This design was run with modified .lib files in place of the original ASAP7 PDK's. Gate delays, capacitances and power were changed (see the excerpt below), so these are not the results of the original ASAP7. The PDK's .lef, .gds and wire RC files are unchanged.

[src/rtl/arb_pkg.sv]
// Shared definitions for arbiter clients: one-hot FSM states and default widths.
package arb_pkg;

  localparam int unsigned DEF_LEN_W    = 8;
  localparam int unsigned DEF_WAIT_W   = 8;
  localparam int unsigned DEF_MAX_WAIT = 32;
  localparam int unsigned DEF_RETRIES  = 3;

  typedef enum logic [3:0] {
    IDLE    = 4'b0001,
    REQ     = 4'b0010,
    XFER    = 4'b0100,
    RELEASE = 4'b1000
  } state_e;

endpackage

[src/rtl/arb_requester_if.sv]
// Command and arbiter handshake bundle of an arbiter client.
interface arb_requester_if
  import arb_pkg::*;
#(
  parameter int unsigned LEN_W = DEF_LEN_W
);

  logic             start;
  logic [LEN_W-1:0] len;
  logic             gnt;
  logic             req;
  logic             busy;
  logic             beat;
  logic             done;
  logic             timeout;
  logic             lost;

  // master: the requester agent; slave: the command source and arbiter side
  modport master (
    input  start, len, gnt,
    output req, busy, beat, done, timeout, lost
  );

  modport slave (
    output start, len, gnt,
    input  req, busy, beat, done, timeout, lost
  );

endinterface

[src/rtl/arb_wait_timer.sv]
// Grant-wait counter: clear has priority over enable; expire flags MAX_WAIT-1.
module arb_wait_timer
  import arb_pkg::*;
#(
  parameter int unsigned WAIT_W   = DEF_WAIT_W,
  parameter int unsigned MAX_WAIT = DEF_MAX_WAIT
) (
  input  logic clock,
  input  logic reset,
  input  logic clear,
  input  logic enable,
  output logic expire
);

  if (MAX_WAIT < 1 || MAX_WAIT >= (1 << WAIT_W)) begin : g_max_wait_range
    $error("MAX_WAIT must lie in 1..2**WAIT_W-1");
  end

  logic [WAIT_W-1:0] cnt_q;

  always_ff @(posedge clock) begin
    // NOTE: sequential state is written with non-blocking assignments only.
    if (reset || clear) begin
      cnt_q <= '0;
    end else if (enable) begin
      cnt_q <= cnt_q + WAIT_W'(1);
    end
  end

  assign expire = (cnt_q == WAIT_W'(MAX_WAIT - 1));

endmodule

[src/rtl/arb_requester.sv]
// Arbiter client agent: requests, counts granted beats, releases on completion.
// Optional ARB_REQ_RETRY_EN re-requests after a grant-wait timeout.
module arb_requester
  import arb_pkg::*;
#(
  parameter int unsigned LEN_W    = DEF_LEN_W,
  parameter int unsigned WAIT_W   = DEF_WAIT_W,
  parameter int unsigned MAX_WAIT = DEF_MAX_WAIT,
  parameter int unsigned RETRIES  = DEF_RETRIES
) (
  input  logic            clock,
  input  logic            reset,
  arb_requester_if.master bus
);

  if (RETRIES > 16'hffff) begin : g_retries_range
    $error("RETRIES must fit in 16 bits");
  end

  state_e           state_q, state_d;
  logic [LEN_W-1:0] rem_q, rem_d;
  logic             req_q, req_d;
  logic             busy_q, busy_d;
  logic             beat_q, beat_d;
  logic             done_q, done_d;
  logic             timeout_q, timeout_d;
  logic             lost_q, lost_d;
  logic             timer_clear, timer_en, expire;

`ifdef ARB_REQ_RETRY_EN
  localparam int unsigned RETRY_W = (RETRIES < 1) ? 1 : $clog2(RETRIES + 1);
  logic [RETRY_W-1:0] retry_cnt_q, retry_cnt_d;
  logic               retry_pend_q, retry_pend_d;
`endif

  arb_wait_timer #(
    .WAIT_W   (WAIT_W),
    .MAX_WAIT (MAX_WAIT)
  ) u_wait_timer (
    .clock  (clock),
    .reset  (reset),
    .clear  (timer_clear),
    .enable (timer_en),
    .expire (expire)
  );

  always_comb begin
    // NOTE: every signal written here gets a default first, so no path infers a latch.
    state_d     = state_q;
    rem_d       = rem_q;
    req_d       = req_q;
    busy_d      = busy_q;
    beat_d      = 1'b0;
    done_d      = 1'b0;
    timeout_d   = 1'b0;
    lost_d      = 1'b0;
    timer_clear = 1'b0;
    timer_en    = 1'b0;
`ifdef ARB_REQ_RETRY_EN
    retry_cnt_d  = retry_cnt_q;
    retry_pend_d = retry_pend_q;
`endif

    case (state_q)
      IDLE: begin
        timer_clear = 1'b1;
`ifdef ARB_REQ_RETRY_EN
        retry_cnt_d  = '0;
        retry_pend_d = 1'b0;
`endif
        if (bus.start && bus.len != '0) begin
          rem_d   = bus.len;
          req_d   = 1'b1;
          busy_d  = 1'b1;
          state_d = REQ;
        end
      end

      REQ, XFER: begin
        if (bus.gnt) begin
          beat_d = 1'b1;
          rem_d  = rem_q - LEN_W'(1);
          if (rem_q == LEN_W'(1)) begin
            req_d   = 1'b0;
            done_d  = 1'b1;
            state_d = RELEASE;
          end else begin
            state_d = XFER;
          end
        end else if (state_q == XFER) begin
          // Grant withdrawn mid-burst: the remaining beats are abandoned.
          req_d   = 1'b0;
          lost_d  = 1'b1;
          state_d = RELEASE;
        end else if (expire) begin
          req_d   = 1'b0;
          state_d = RELEASE;
`ifdef ARB_REQ_RETRY_EN
          if (retry_cnt_q != RETRY_W'(RETRIES)) begin
            retry_cnt_d  = retry_cnt_q + RETRY_W'(1);
            retry_pend_d = 1'b1;
          end else begin
            timeout_d = 1'b1;
          end
`else
          timeout_d = 1'b1;
`endif
        end else begin
          timer_en = 1'b1;
        end
      end

      RELEASE: begin
        // Wait out the arbiter's grant tail; those grants are not beats.
        if (!bus.gnt) begin
`ifdef ARB_REQ_RETRY_EN
          if (retry_pend_q) begin
            retry_pend_d = 1'b0;
            timer_clear  = 1'b1;
            req_d        = 1'b1;
            state_d      = REQ;
          end else begin
            busy_d  = 1'b0;
            state_d = IDLE;
          end
`else
          busy_d  = 1'b0;
          state_d = IDLE;
`endif
        end
      end

      default: begin
        req_d   = 1'b0;
        busy_d  = 1'b0;
        state_d = IDLE;
      end
    endcase
  end

  always_ff @(posedge clock) begin
    if (reset) begin
      state_q   <= IDLE;
      rem_q     <= '0;
      req_q     <= 1'b0;
      busy_q    <= 1'b0;
      beat_q    <= 1'b0;
      done_q    <= 1'b0;
      timeout_q <= 1'b0;
      lost_q    <= 1'b0;
    end else begin
      state_q   <= state_d;
      rem_q     <= rem_d;
      req_q     <= req_d;
      busy_q    <= busy_d;
      beat_q    <= beat_d;
      done_q    <= done_d;
      timeout_q <= timeout_d;
      lost_q    <= lost_d;
    end
  end

`ifdef ARB_REQ_RETRY_EN
  always_ff @(posedge clock) begin
    if (reset) begin
      retry_cnt_q  <= '0;
      retry_pend_q <= 1'b0;
    end else begin
      retry_cnt_q  <= retry_cnt_d;
      retry_pend_q <= retry_pend_d;
    end
  end
`endif

  assign bus.req     = req_q;
  assign bus.busy    = busy_q;
  assign bus.beat    = beat_q;
  assign bus.done    = done_q;
  assign bus.timeout = timeout_q;
  assign bus.lost    = lost_q;

endmodule

[src/flat_wrapper.sv]
// flat-port wrapper written by rule: the top's interface ports become plain ports
module arb_requester_flat import arb_pkg::*;
#(
  parameter int unsigned LEN_W    = DEF_LEN_W,
  parameter int unsigned WAIT_W   = DEF_WAIT_W,
  parameter int unsigned MAX_WAIT = DEF_MAX_WAIT,
  parameter int unsigned RETRIES  = DEF_RETRIES
)
  (clock, reset, bus_start, bus_len, bus_gnt, bus_req, bus_busy, bus_beat, bus_done, bus_timeout, bus_lost);
  arb_requester_if #(.LEN_W(LEN_W)) bus_i ();
  input  logic clock;
  input  logic reset;
  input wire logic [$bits(bus_i.start)-1:0] bus_start;
  input wire logic [$bits(bus_i.len)-1:0] bus_len;
  input wire logic [$bits(bus_i.gnt)-1:0] bus_gnt;
  output wire logic [$bits(bus_i.req)-1:0] bus_req;
  output wire logic [$bits(bus_i.busy)-1:0] bus_busy;
  output wire logic [$bits(bus_i.beat)-1:0] bus_beat;
  output wire logic [$bits(bus_i.done)-1:0] bus_done;
  output wire logic [$bits(bus_i.timeout)-1:0] bus_timeout;
  output wire logic [$bits(bus_i.lost)-1:0] bus_lost;
  assign bus_i.start = bus_start;
  assign bus_i.len = bus_len;
  assign bus_i.gnt = bus_gnt;
  assign bus_req = bus_i.req;
  assign bus_busy = bus_i.busy;
  assign bus_beat = bus_i.beat;
  assign bus_done = bus_i.done;
  assign bus_timeout = bus_i.timeout;
  assign bus_lost = bus_i.lost;
  arb_requester #(.LEN_W(LEN_W), .WAIT_W(WAIT_W), .MAX_WAIT(MAX_WAIT), .RETRIES(RETRIES)) u_core (.clock(clock), .reset(reset), .bus(bus_i));
endmodule
[config.mk]
export PLATFORM = asap7
export DESIGN_NAME = arb_requester_flat
export DESIGN_NICKNAME = d
export VERILOG_FILES = /design/src/rtl/arb_pkg.sv /design/src/rtl/arb_requester_if.sv /design/src/rtl/arb_wait_timer.sv /design/src/rtl/arb_requester.sv /design/src/flat_wrapper.sv
export SDC_FILE = /design/constraint.sdc
export NUM_CORES = 1
export LEC_CHECK = 0
export BUFFER_PORTS_ARGS = -buffer_cell BUFx2_ASAP7_75t_R
export CAP_MARGIN = 5
export CORE_MARGIN = 1
export CORE_UTILIZATION = 35
export CORNER = TC
export CTS_CLUSTER_SIZE = 16
export DETAILED_ROUTE_END_ITERATION = 7
export GPL_TIMING_DRIVEN = 0
export PLACE_DENSITY = 0.68
export SETUP_SLACK_MARGIN = 15.0
export SYNTH_ARGS = -nofsm -noshare
export SYNTH_HDL_FRONTEND = slang
export SYNTH_SLANG_ARGS = --single-unit
export TC_NLDM_LIB_FILES = /design/modified/asap7sc7p5t_AO_RVT_TT_nldm_211120.lib /design/modified/asap7sc7p5t_INVBUF_RVT_TT_nldm_220122.lib /design/modified/asap7sc7p5t_OA_RVT_TT_nldm_211120.lib /design/modified/asap7sc7p5t_SIMPLE_RVT_TT_nldm_211120.lib /design/modified/asap7sc7p5t_SEQ_RVT_TT_nldm_220123.lib
[constraint.sdc]
# times in ps, capacitances in fF
create_clock -name clock -period 190 [get_ports clock]
set_input_delay 38 -clock clock [delete_from_list [all_inputs] [get_ports clock]]
set_output_delay 38 -clock clock [all_outputs]
set_load 2 [all_outputs]
[asap7_excerpts/config.mk]
# Some lines of asap7/config.mk
# The design's config.mk overrides what is set with ?=.
export DONT_USE_CELLS          = *x1p*_ASAP7* *xp*_ASAP7*
export DONT_USE_CELLS          += SDF* ICG*
export MIN_ROUTING_LAYER       ?= M2
export MIN_CLK_ROUTING_LAYER   ?= M4
export MAX_ROUTING_LAYER       ?= M7
[asap7_excerpts/tech.lef]
# Some lines of asap7/lef/asap7_tech_1x_201209.lef
LAYER M1
  TYPE ROUTING ;
  DIRECTION VERTICAL ;
  PITCH 0.036 ;
  WIDTH 0.018 ;
END M1
LAYER M2
  TYPE ROUTING ;
  DIRECTION HORIZONTAL ;
  WIDTH 0.018 ;
  PITCH 0.045 0.036 ;
END M2
LAYER M3
  TYPE ROUTING ;
  DIRECTION VERTICAL ;
  PITCH 0.036 ;
  WIDTH 0.018 ;
END M3
LAYER M4
  TYPE ROUTING ;
  DIRECTION HORIZONTAL ;
  PITCH 0.048 ;
  WIDTH 0.024 ;
END M4
LAYER M5
  TYPE ROUTING ;
  DIRECTION VERTICAL ;
  PITCH 0.048 ;
  WIDTH 0.024 ;
END M5
LAYER M6
  TYPE ROUTING ;
  DIRECTION HORIZONTAL ;
  PITCH 0.064 ;
  WIDTH 0.032 ;
END M6
LAYER M7
  TYPE ROUTING ;
  DIRECTION VERTICAL ;
  PITCH 0.064 ;
  WIDTH 0.032 ;
  TYPE ROUTING ;
  DIRECTION VERTICAL ;
END M7
# Some lines of asap7/lef/asap7sc7p5t_28_R_1x_220121a.lef
SITE asap7sc7p5t
  CLASS CORE ;
  SIZE 0.054 BY 0.270 ;
END asap7sc7p5t
[asap7_excerpts/setRC.tcl]
# Some lines of asap7/setRC.tcl
# Resistance in kohm and capacitance in fF, per um of wire. Final timing uses extracted values instead.
set_layer_rc -layer M2 -resistance 4.62311E-02 -capacitance 1.84542E-01
set_layer_rc -layer M3 -resistance 3.63251E-02 -capacitance 1.53955E-01
set_layer_rc -layer M4 -resistance 2.03083E-02 -capacitance 1.89434E-01
set_layer_rc -layer M5 -resistance 1.93005E-02 -capacitance 1.71593E-01
set_layer_rc -layer M6 -resistance 1.18619E-02 -capacitance 1.76146E-01
set_layer_rc -layer M7 -resistance 1.25311E-02 -capacitance 1.47030E-01
set_wire_rc -signal -resistance 3.23151E-02 -capacitance 1.73323E-01
set_wire_rc -clock -resistance 5.13971E-02 -capacitance 1.44549E-01
[asap7_excerpts/modified/cells.lib]
/* modified .lib: these are not the original PDK's values */
/* An excerpt, not the whole library; the values are the modified ones that the flow read. Cells:
   for some kinds of gate, the type with the most instances after synthesis. Some cells of the worst
   setup path after layout are included. Some of that path's arcs have their delay table, with only
   the index points near the path's slews and loads. Of an arc's conditions, only those that set its
   delay on the path are kept. Further tables are examples, with their first few index points only.
   All files have the units and conditions of the first. Other cells, attributes and tables are
   omitted. */
/* /design/modified/asap7sc7p5t_AO_RVT_TT_nldm_211120.lib (modified) */
library (asap7sc7p5t_AO_RVT_TT_nldm_211120) {
  delay_model : table_lookup;
  capacitive_load_unit (1,ff);
  leakage_power_unit : "1pW";
  time_unit : "1ps";
  voltage_unit : "1V";
  input_threshold_pct_fall : 50;
  input_threshold_pct_rise : 50;
  nom_voltage : 0.7;
  output_threshold_pct_fall : 50;
  output_threshold_pct_rise : 50;
  slew_lower_threshold_pct_fall : 10;
  slew_lower_threshold_pct_rise : 10;
  slew_upper_threshold_pct_fall : 90;
  slew_upper_threshold_pct_rise : 90;
  lu_table_template (delay_template_7x7_x1) {
    variable_1 : input_net_transition;
    variable_2 : total_output_net_capacitance;
  }
  cell (AO21x1_ASAP7_75t_R) {
    area : 0.08748;
    leakage_power () {
      value : 84.9331;
    }
    pin (Y) {
      direction : output;
      function : "(A1 * A2) + (B)";
      max_capacitance : 46.08;
    }
    pin (A1) {
      direction : input;
      capacitance : 0.483742;
    }
    pin (A2) {
      direction : input;
      capacitance : 0.495917;
    }
    pin (B) {
      direction : input;
      capacitance : 0.496541;
    }
  }
  cell (AO22x2_ASAP7_75t_R) {
    area : 0.1458;
    pin (Y) {
      direction : output;
      function : "(A1 * A2) + (B1 * B2)";
      max_capacitance : 92.16;
      timing () {
        related_pin : "B2";
        timing_sense : positive_unate;
        timing_type : combinational;
        when : "(!A1 * A2 * B1)";
        cell_rise (delay_template_7x7_x1) {
          index_1 ("10, 20, 40, 80");
          index_2 ("1.44, 2.88");
          values ( \
            "16.7001, 19.5121", \
            "19.0151, 21.7725", \
            "23.0068, 25.8194", \
            "28.3866, 31.2744" \
          );
        }
      }
    }
    pin (A1) {
      direction : input;
      capacitance : 0.443869;
    }
    pin (A2) {
      direction : input;
      capacitance : 0.48605;
    }
    pin (B1) {
      direction : input;
      capacitance : 0.475115;
    }
    pin (B2) {
      direction : input;
      capacitance : 0.508855;
    }
  }
  cell (AO32x1_ASAP7_75t_R) {
    area : 0.11664;
    pin (Y) {
      direction : output;
      function : "(A1 * A2 * A3) + (B1 * B2)";
      max_capacitance : 46.08;
      timing () {
        related_pin : "A2";
        timing_sense : positive_unate;
        timing_type : combinational;
        when : "(A1 * A3 * B1 * !B2)";
        cell_rise (delay_template_7x7_x1) {
          index_1 ("5, 10");
          index_2 ("0.72, 1.44");
          values ( \
            "16.4455, 19.1886", \
            "17.3605, 20.1059" \
          );
        }
      }
    }
    pin (A1) {
      direction : input;
      capacitance : 0.437087;
    }
    pin (A2) {
      direction : input;
      capacitance : 0.362679;
    }
    pin (A3) {
      direction : input;
      capacitance : 0.404834;
    }
    pin (B1) {
      direction : input;
      capacitance : 0.385454;
    }
    pin (B2) {
      direction : input;
      capacitance : 0.348986;
    }
  }
}
/* /design/modified/asap7sc7p5t_INVBUF_RVT_TT_nldm_220122.lib (modified) */
library (asap7sc7p5t_INVBUF_RVT_TT_nldm_211120) {
  lu_table_template (delay_template_7x7_x1) {
    variable_1 : input_net_transition;
    variable_2 : total_output_net_capacitance;
  }
  cell (BUFx2_ASAP7_75t_R) {
    area : 0.0729;
    leakage_power () {
      value : 110.505;
    }
    pin (Y) {
      direction : output;
      function : "A";
      max_capacitance : 92.16;
      timing () {
        related_pin : "A";
        timing_sense : positive_unate;
        timing_type : combinational;
        cell_rise (delay_template_7x7_x1) {
          index_1 ("5, 10");
          index_2 ("1.44, 2.88");
          values ( \
            "11.9974, 14.3463", \
            "13.2567, 15.5563" \
          );
        }
      }
    }
    pin (A) {
      direction : input;
      capacitance : 0.566336;
    }
  }
  cell (BUFx4f_ASAP7_75t_R) {
    area : 0.11664;
    pin (Y) {
      direction : output;
      function : "A";
      max_capacitance : 184.32;
      timing () {
        related_pin : "A";
        timing_sense : positive_unate;
        timing_type : combinational;
        cell_rise (delay_template_7x7_x1) {
          index_1 ("10, 20, 40");
          index_2 ("2.88, 5.76");
          values ( \
            "12.6984, 15.0267", \
            "15.0126, 17.3127", \
            "18.588, 20.9602" \
          );
        }
      }
    }
    pin (A) {
      direction : input;
      capacitance : 1.06444;
    }
  }
  cell (INVx1_ASAP7_75t_R) {
    area : 0.04374;
    leakage_power () {
      value : 41.4386;
    }
    pin (Y) {
      direction : output;
      function : "!A";
      max_capacitance : 46.08;
      timing () {
        related_pin : "A";
        timing_sense : negative_unate;
        timing_type : combinational;
        cell_rise (delay_template_7x7_x1) {
          index_1 ("5, 10");
          index_2 ("0.72, 1.44, 2.88");
          values ( \
            "4.14429, 5.90475, 9.3453", \
            "5.21962, 6.96954, 10.3877" \
          );
        }
      }
    }
    pin (A) {
      direction : input;
      capacitance : 0.632327;
    }
  }
}
/* /design/modified/asap7sc7p5t_OA_RVT_TT_nldm_211120.lib (modified) */
library (asap7sc7p5t_OA_RVT_TT_nldm_211120) {
  lu_table_template (delay_template_7x7_x1) {
    variable_1 : input_net_transition;
    variable_2 : total_output_net_capacitance;
  }
  power_lut_template (power_template_7x7_x1) {
    variable_1 : input_transition_time;
    variable_2 : total_output_net_capacitance;
  }
  cell (OAI21x1_ASAP7_75t_R) {
    area : 0.11664;
    leakage_power () {
      value : 92.4561;
    }
    pin (Y) {
      direction : output;
      function : "(!A1 * !A2) + (!B)";
      max_capacitance : 46.08;
      timing () {
        related_pin : "A1";
        timing_sense : negative_unate;
        timing_type : combinational;
        cell_rise (delay_template_7x7_x1) {
          index_1 ("5, 10, 20");
          index_2 ("0.72, 1.44, 2.88");
          values ( \
            "6.40559, 8.17247, 11.6791", \
            "7.34613, 9.13074, 12.6595", \
            "9.29702, 11.1743, 14.7153" \
          );
        }
      }
      internal_power () {
        related_pin : "B";
        when : "(!A1 * A2)";
        rise_power (power_template_7x7_x1) {
          index_1 ("5, 10, 20");
          index_2 ("0.72, 1.44, 2.88");
          values ( \
            "0.346816, 0.350541, 0.356527", \
            "0.336714, 0.343461, 0.345913", \
            "0.332324, 0.334296, 0.342073" \
          );
        }
      }
    }
    pin (A1) {
      direction : input;
      capacitance : 1.01228;
    }
    pin (A2) {
      direction : input;
      capacitance : 0.866772;
    }
    pin (B) {
      direction : input;
      capacitance : 1.13813;
    }
  }
}
/* /design/modified/asap7sc7p5t_SIMPLE_RVT_TT_nldm_211120.lib (modified) */
library (asap7sc7p5t_SIMPLE_RVT_TT_nldm_211120) {
  lu_table_template (delay_template_7x7_x1) {
    variable_1 : input_net_transition;
    variable_2 : total_output_net_capacitance;
  }
  power_lut_template (power_template_7x7_x1) {
    variable_1 : input_transition_time;
    variable_2 : total_output_net_capacitance;
  }
  cell (AND2x2_ASAP7_75t_R) {
    area : 0.08748;
    leakage_power () {
      value : 77.8887;
    }
    pin (Y) {
      direction : output;
      function : "(A * B)";
      max_capacitance : 92.16;
      internal_power () {
        related_pin : "B";
        rise_power (power_template_7x7_x1) {
          index_1 ("5, 10");
          index_2 ("1.44, 2.88, 5.76");
          values ( \
            "0.278404, 0.291008, 0.303914", \
            "0.273027, 0.285492, 0.298694" \
          );
        }
      }
    }
    pin (A) {
      direction : input;
      capacitance : 0.507492;
    }
    pin (B) {
      direction : input;
      capacitance : 0.552638;
    }
  }
  cell (AND4x2_ASAP7_75t_R) {
    area : 0.11664;
    pin (Y) {
      direction : output;
      function : "(A * B * C * D)";
      max_capacitance : 92.16;
      timing () {
        related_pin : "B";
        timing_sense : positive_unate;
        timing_type : combinational;
        cell_rise (delay_template_7x7_x1) {
          index_1 ("5, 10");
          index_2 ("2.88, 5.76");
          values ( \
            "31.5883, 37.8157", \
            "32.4663, 38.7024" \
          );
        }
      }
    }
    pin (A) {
      direction : input;
      capacitance : 0.623807;
    }
    pin (B) {
      direction : input;
      capacitance : 0.578713;
    }
    pin (C) {
      direction : input;
      capacitance : 0.576117;
    }
    pin (D) {
      direction : input;
      capacitance : 0.594107;
    }
  }
  cell (NAND2x1_ASAP7_75t_R) {
    area : 0.08748;
    leakage_power () {
      value : 47.4425;
    }
    pin (Y) {
      direction : output;
      function : "(!A) + (!B)";
      max_capacitance : 46.08;
      timing () {
        related_pin : "A";
        timing_sense : negative_unate;
        timing_type : combinational;
        cell_rise (delay_template_7x7_x1) {
          index_1 ("5, 10, 20");
          index_2 ("0.72, 1.44");
          values ( \
            "10.0658, 12.9411", \
            "11.7297, 14.6994", \
            "15.2782, 18.1919" \
          );
        }
      }
    }
    pin (A) {
      direction : input;
      capacitance : 0.742637;
    }
    pin (B) {
      direction : input;
      capacitance : 0.742748;
    }
  }
  cell (NOR2x1_ASAP7_75t_R) {
    area : 0.08748;
    leakage_power () {
      value : 58.2646;
    }
    pin (Y) {
      direction : output;
      function : "(!A * !B)";
      max_capacitance : 46.08;
      timing () {
        related_pin : "A";
        timing_sense : negative_unate;
        timing_type : combinational;
        cell_rise (delay_template_7x7_x1) {
          index_1 ("5, 10, 20");
          index_2 ("0.72, 1.44");
          values ( \
            "10.2557, 13.356", \
            "11.9173, 15.042", \
            "14.5553, 18.0323" \
          );
        }
      }
    }
    pin (A) {
      direction : input;
      capacitance : 0.991346;
    }
    pin (B) {
      direction : input;
      capacitance : 1.00701;
    }
  }
  cell (OR3x1_ASAP7_75t_R) {
    area : 0.08748;
    leakage_power () {
      value : 79.0292;
    }
    pin (Y) {
      direction : output;
      function : "(A) + (B) + (C)";
      max_capacitance : 46.08;
      timing () {
        related_pin : "A";
        timing_sense : positive_unate;
        timing_type : combinational;
        cell_rise (delay_template_7x7_x1) {
          index_1 ("5, 10");
          index_2 ("0.72, 1.44, 2.88");
          values ( \
            "8.7811, 10.8009, 14.6393", \
            "9.88706, 11.903, 15.7475" \
          );
        }
      }
    }
    pin (A) {
      direction : input;
      capacitance : 0.490952;
    }
    pin (B) {
      direction : input;
      capacitance : 0.459041;
    }
    pin (C) {
      direction : input;
      capacitance : 0.459279;
    }
  }
  cell (XOR2x2_ASAP7_75t_R) {
    area : 0.16038;
    leakage_power () {
      value : 229.723;
    }
    pin (Y) {
      direction : output;
      function : "(A * !B) + (!A * B)";
      max_capacitance : 92.16;
      timing () {
        related_pin : "A";
        timing_sense : positive_unate;
        timing_type : combinational;
        when : "!B";
        cell_rise (delay_template_7x7_x1) {
          index_1 ("5, 10, 20");
          index_2 ("1.44, 2.88, 5.76");
          values ( \
            "16.5741, 19.385, 24.2024", \
            "17.442, 20.251, 25.0683", \
            "19.0514, 21.8472, 26.6478" \
          );
        }
      }
    }
    pin (A) {
      direction : input;
      capacitance : 0.95767;
    }
    pin (B) {
      direction : input;
      capacitance : 1.01091;
    }
  }
}
/* /design/modified/asap7sc7p5t_SEQ_RVT_TT_nldm_220123.lib (modified) */
library (asap7sc7p5t_SEQ_RVT_TT_nldm_220123) {
  lu_table_template (delay_template_7x7) {
    variable_1 : input_net_transition;
    variable_2 : total_output_net_capacitance;
  }
  power_lut_template (passive_power_template_7x1) {
    variable_1 : input_transition_time;
  }
  cell (DFFHQNx1_ASAP7_75t_R) {
    area : 0.2916;
    leakage_power () {
      value : 215.953;
    }
    pin (QN) {
      direction : output;
      function : "IQN";
      max_capacitance : 46.08;
      timing () {
        related_pin : "CLK";
        timing_sense : non_unate;
        timing_type : rising_edge;
        cell_rise (delay_template_7x7) {
          index_1 ("20, 40");
          index_2 ("0.72, 1.44, 2.88");
          values ( \
            "50.3135, 55.0469, 62.746", \
            "55.5523, 60.2878, 67.9924" \
          );
        }
      }
    }
    pin (CLK) {
      direction : input;
      capacitance : 0.50322;
      internal_power () {
        when : "(!D * !QN)";
        fall_power (passive_power_template_7x1) {
          index_1 ("5, 10, 20");
          values ( \
            "0.723035, 0.71871, 0.711278" \
          );
        }
      }
    }
    pin (D) {
      direction : input;
      capacitance : 0.592351;
    }
    ff (IQN,IQNN) {
      clocked_on : "CLK";
      next_state : "!D";
    }
  }
}
The following results are with the modified .lib, not the original.
* The excerpt's cells in the synthesized netlist
Cells by type:
- DFFHQNx1 | number 26, area 7.582 um^2
- INVx1 | number 16, area 0.700 um^2
- AND2x2 | number 13, area 1.137 um^2
- NOR2x1 | number 9, area 0.787 um^2
- AO21x1 | number 8, area 0.700 um^2
- BUFx2 | number 8, area 0.583 um^2
- OAI21x1 | number 7, area 0.816 um^2
- OR3x1 | number 7, area 0.612 um^2
- NAND2x1 | number 6, area 0.525 um^2
- AO32x1 | number 5, area 0.583 um^2
- XOR2x2 | number 3, area 0.481 um^2
- AO22x2 | number 1, area 0.146 um^2
- AND4x2 | number 1, area 0.117 um^2
- other types (19) | number 55, area 6.313 um^2
- total | number 165, area 21.083 um^2

* Cell delays on the worst setup path of the routed design
Loads are pin plus wire capacitance. Wire resistance can move a delay away from a plain table lookup.
Start of the path: kind register -> register, launch clock arrival 35.5 ps
Arcs:
- DFFHQNx1 | timing arc CLK->QN, transitions rise->rise, input wire delay 0.0 ps, input slew 34.8 ps, load 2.52 fF, arc delay 64.6 ps, output arrival 100.2 ps
- BUFx3 | timing arc A->Y, transitions rise->rise, input wire delay 0.1 ps, input slew 33.4 ps, load 2.09 fF, arc delay 17.4 ps, output arrival 117.7 ps
- AND4x2 | timing arc B->Y, transitions rise->rise, input wire delay 0.2 ps, input slew 8.0 ps, load 5.19 fF, arc delay 36.6 ps, output arrival 154.5 ps
- AO22x2 | timing arc B2->Y, transitions rise->rise, input wire delay 0.8 ps, input slew 28.4 ps, load 1.34 fF, arc delay 20.5 ps, output arrival 175.8 ps
- BUFx6f | timing arc A->Y, transitions rise->rise, input wire delay 0.1 ps, input slew 8.9 ps, load 8.09 fF, arc delay 13.7 ps, output arrival 189.6 ps
- BUFx4f | timing arc A->Y, transitions rise->rise, input wire delay 1.0 ps, input slew 12.3 ps, load 3.80 fF, arc delay 13.9 ps, output arrival 204.4 ps
- AO32x1 | timing arc A2->Y, transitions rise->rise, input wire delay 0.2 ps, input slew 9.0 ps, load 0.69 fF, arc delay 17.1 ps, output arrival 221.7 ps
- BUFx2 | timing arc A->Y, transitions rise->rise, input wire delay 0.1 ps, input slew 9.8 ps, load 0.65 fF, arc delay 11.9 ps, output arrival 233.6 ps
At the end point: data arrival time 233.7 ps, required time 219.6 ps, setup slack -14.1 ps

The following results are with the modified .lib, not the original.
==> out/metrics.sh <==
DIE-HEIGHT_UM=9.76
SYNTHSIMPLEGATEAREAFRAC=0.308
SEQUENTIAL_CELL_AREA_UM2=7.58
HOLDBUFCOUNTCTS=0
DRT_PRE_ANTENNA_ITERS=3
ACHIEVABLE_FREQUENCY_MHz=4900
TOTALWIRELENGTH_UM=400
CP_SLOWEST_STAGE_DELAY_PS=65
DETAILEDPLACEMENTHPWL_UM=271
CLOCK_TRANSITION_AT_THE_REGISTERS_OF_THE_REPORTED_PATHS_PS=35
SYNTH_COMB_AREA_LEADER='simple AND/OR/NAND/NOR gates'
POST_SYN_AREA_UM2=21.1
FIN_TOTAL_PWR_uW=450
CTS_SINKS=26
WL_M4_UM=32
VIASPERCELL=6.03
GRT_PASS1_VIAS=1474
GRT.TOTAL_USAGE=0.0510
REMAINING_DRC_ERRORS=0
YOSYS_WARNINGS=1
SYNTH_CELL_TYPES=32
SYNTH.AVG_CELL_AREA_UM2=0.128
CLK_PATH_BUF_DEPTH=2
FINAL_ANTENNA_NET_COUNT=0
GRT_MAX_DEGREE=16
SYNTH_CELLS=165
PWR_DENSITY_CELL_mW_PER_MM2=16700
M3ROUTEDLENGTH_UM=184
SYN_NETS=177
AREA_GROWTH_SYN_TO_LAYOUT_PCT=27.5
ACTUAL_TRANSITION_AT_THE_WORST_MAX_TRANSITION_PIN_PS=62.6
CTS_TREE='built'
FILLERS=302
ENDPOINT_KIND='flip-flop'
INITIAL_DRC_COUNT=25
MAX-SLEW-MARGIN-REL=0.804
ANTENNA_CELLS_INSERTED=0
CRITICAL_PATH.CELL_CHAIN='BUFx3 -> AND4x2 -> AO22x2 -> BUFx6f -> BUFx4f -> AO32x1 -> BUFx2'
NUMBER_OF_PRIMARY_I_O_PINS=18
OUTCOME='finished, violations left'
ROWS=28
CTSHTREEMAXLEVEL=1
WORSTSKEWPAIRLATENCY_PS=37
FLOORPLAN.INITIALDENSITY=0.361
CTSROOTBUFFERMASTER='BUFx2_ASAP7_75t_R'
MULTI_INPUT_COMB_AREA_UM2=11.9
CRIT_PATH_TOP_DELAY_CELL='DFFHQNx1_ASAP7_75t_R'
CRITPATHBUFINV=4
POST-ROUTE-PERIOD-UTIL=1.07
REPORT.FINAL.HOLD_VIOL_COUNT=0
LEADING_CELL_TYPE_IN_THE_LAYOUT_FILL_AND_TAPS_EXCLUDED='DFFHQNx1_ASAP7_75t_R'
CRIT_TYPE='reg -> reg'
FINAL.SETUP.WORST_SLACK_PS=-14.1
PERIOD_NEEDED_PS=204
MOST-COMMON-LAYOUT-CELLS='26 x DFFHQNx1_ASAP7_75t_R, 25 x BUFx2_ASAP7_75t_R, 22 x BUFx3_ASAP7_75t_R'
DIE_W_UM=9.76
FRACTION_OF_THE_YOSYS_AREA_TAKEN_BY_SEQUENTIAL_CELLS=0.360
WORST_PATH_DOMINANT_CELL_FAMILY='flip-flops'
DETAILROUTE.VIA_COUNT=1586
PRECTSSETUPSLACK_PS=-20.5
SYNTH-ADDER-AREA-SHARE=0
FAILED_CHECKS='setup timing'
HP-CLASS='in -> reg'
VDD_IR_DROP_MAX_mV=4.59
SETUP_REPAIR_AFTER_GLOBAL_ROUTING_MISSED_ITS_MARGIN='yes'
CRIT_ARRIVAL_PS=234
TOTAL_LEAKAGE_POWER_uW=0.0202
GLOBAL_ROUTE.OVERFLOW_TOTAL=0
GRT_FIRST_PASS_WIRELENGTH_UM=642
SHARE_OF_POST_ROUTE_CELLS_WITH_DRIVE_STRENGTH_ABOVE_1=0.449
WORSTPATHMAXFANOUT=7
NETS=220
PORT_BUFFERS=16
SETUP_VIOLATIONS=17
CRITICAL_PATH.STARTPOINT_TYPE='flip-flop'
DIE_AREA_UM2=95.3
SYNTH_COMPOUND_GATE_AREA_SHARE=0.204
GP_CONGESTION=0.506
WORST_CLOCK_SKEW_PS=4.24
CORE_REGION_AREA_UM2=58.4
YS_FF_LATCH=26
MAX_CAP_VIOL=0
SYNTHXORXNORAREAFRAC=0.0311
TIMING.CRITICAL_PATH.REQUIRED_PS=220
ROUTE.DETAILED.WL_PER_INST_UM=1.52
NUMCTSBUFFERS=3
FINAL_MAX_SLEW_VIOLATION_COUNT=0
M2_LENGTH_UM=171
cell usage after synthesis:
master,count,area (um2)
OA211x2_ASAP7_75t_R,4,0.467
AO32x1_ASAP7_75t_R,5,0.583
NAND3x1_ASAP7_75t_R,2,0.321
AOI211x1_ASAP7_75t_R,2,0.350
AND5x1_ASAP7_75t_R,3,0.350
BUFx3_ASAP7_75t_R,4,0.350
OR3x1_ASAP7_75t_R,7,0.612
OR2x2_ASAP7_75t_R,3,0.262
NAND2x1_ASAP7_75t_R,6,0.525
AND4x1_ASAP7_75t_R,4,0.408
OR4x1_ASAP7_75t_R,4,0.408
AO22x2_ASAP7_75t_R,1,0.146
OR5x1_ASAP7_75t_R,3,0.350
XOR2x1_ASAP7_75t_R,1,0.175
OA221x2_ASAP7_75t_R,1,0.233
INVx1_ASAP7_75t_R,16,0.700
AND4x2_ASAP7_75t_R,1,0.117
BUFx6f_ASAP7_75t_R,1,0.146
AND3x2_ASAP7_75t_R,2,0.204
XOR2x2_ASAP7_75t_R,3,0.481
OA21x2_ASAP7_75t_R,5,0.510
OAI21x1_ASAP7_75t_R,7,0.816
AO21x1_ASAP7_75t_R,8,0.700
AND2x2_ASAP7_75t_R,13,1.14
BUFx12f_ASAP7_75t_R,1,0.262
AOI21x1_ASAP7_75t_R,3,0.350
DFFHQNx1_ASAP7_75t_R,26,7.58
AND3x1_ASAP7_75t_R,10,0.875
BUFx2_ASAP7_75t_R,8,0.583
NOR2x2_ASAP7_75t_R,1,0.146
AO221x1_ASAP7_75t_R,1,0.146
NOR2x1_ASAP7_75t_R,9,0.787
layer usage:
| layer | track usage | share of wire | vias up |
|---|---|---|---|
| M3 | 0.0984 | 0.46 | 72 |
| M2 | 0.120 | 0.43 | 847 |
| M4 | 0.0127 | 0.080 | 7 |
| M5 | 0.0163 | 0.030 | 0 |
| M6 | 0 | 0 | 0 |
| M1 | - | - | 660 |
| M7 | 0 | 0 | - |
power by group:
| part | internal, uW | switching, uW | leakage [uW] |
|---|---|---|---|
| logic | 86.5 | 48.6 | 0.0145 |
| clock network | 30.4 | 55.1 | 0.000228 |
| registers | 220 | 9.48 | 0.00541 |
final cells by class:
cell class	count	area share
inverter	16	0.0260
multi-input combinational	109	0.444
sequential	26	0.282
tap	56	0.0607
timing repair buffer	38	0.125
clock buffer	3	0.00813
clock inverter	1	0.00271
buffer	14	0.0521
worst register-to-register path, stage by stage (launching register included):
cell and delay [ps]:
DFFHQNx1_ASAP7_75t_R 65, BUFx3_ASAP7_75t_R 18, AND4x2_ASAP7_75t_R 37, AO22x2_ASAP7_75t_R 21, BUFx6f_ASAP7_75t_R 14, BUFx4f_ASAP7_75t_R 15, AO32x1_ASAP7_75t_R 17, BUFx2_ASAP7_75t_R 12
flip-flops by register name, indices dropped and copies added (netlist names):
signal / flops
u_core.rem_q: 8
u_core.u_wait_timer.cnt_q: 8
u_core.state_q: 4
u_core.bus.beat: 1
u_core.bus.busy: 1
u_core.bus.done: 1
u_core.bus.lost: 1
u_core.bus.req: 1
u_core.bus.timeout: 1
kinds of logic after synthesis:
family,Yosys count
xor gates and xnor gates,4
buffers and inverters,30
AOI/OAI and AO/OA,37
and+or+nand+nor,68
DFF,26
stage by stage:
step / hold slack, ps / instances / setup TNS, ps / utilization / area [um2]
finish: 11.2 / 263 / -146 / 0.461 / 26.9
global route: 10.4 / 263 / -222 / 0.461 / 26.9
CTS: 10.1 / 260 / -138 / 0.454 / 26.5
detailed placement: 47.6 / 237 / -242 / 0.409 / 23.9
global placement: 47.0 / 237 / -256 / 0.409 / 23.9
floorplan: 37.9 / 165 / -80.7 / - / 21.1
timing repair:
action | CTS | global route
gates resized for setup | 6 | 2
endpoints found under the setup margin | 24 | 23
cloned | 1 | 0
pin swaps | 8 | 2
setup buffers | 18 | 3
final timing paths:
path	from	end	slack, ps	depth (start not counted)
setup reg to reg	u_core.state_q[1]$_SDFFE_PP0P_	u_core.rem_q[4]$_SDFFE_PP0P_	-14	7
hold / removal	reset	u_core.rem_q[6]$_SDFFE_PP0P_	11	2
setup / recovery	u_core.state_q[1]$_SDFFE_PP0P_	u_core.rem_q[4]$_SDFFE_PP0P_	-14	7
hold reg to reg	u_core.bus.busy$_SDFFE_PP0P_	u_core.bus.busy$_SDFFE_PP0P_	45	1
No activity file was read; power rests on OpenSTA's default activity.
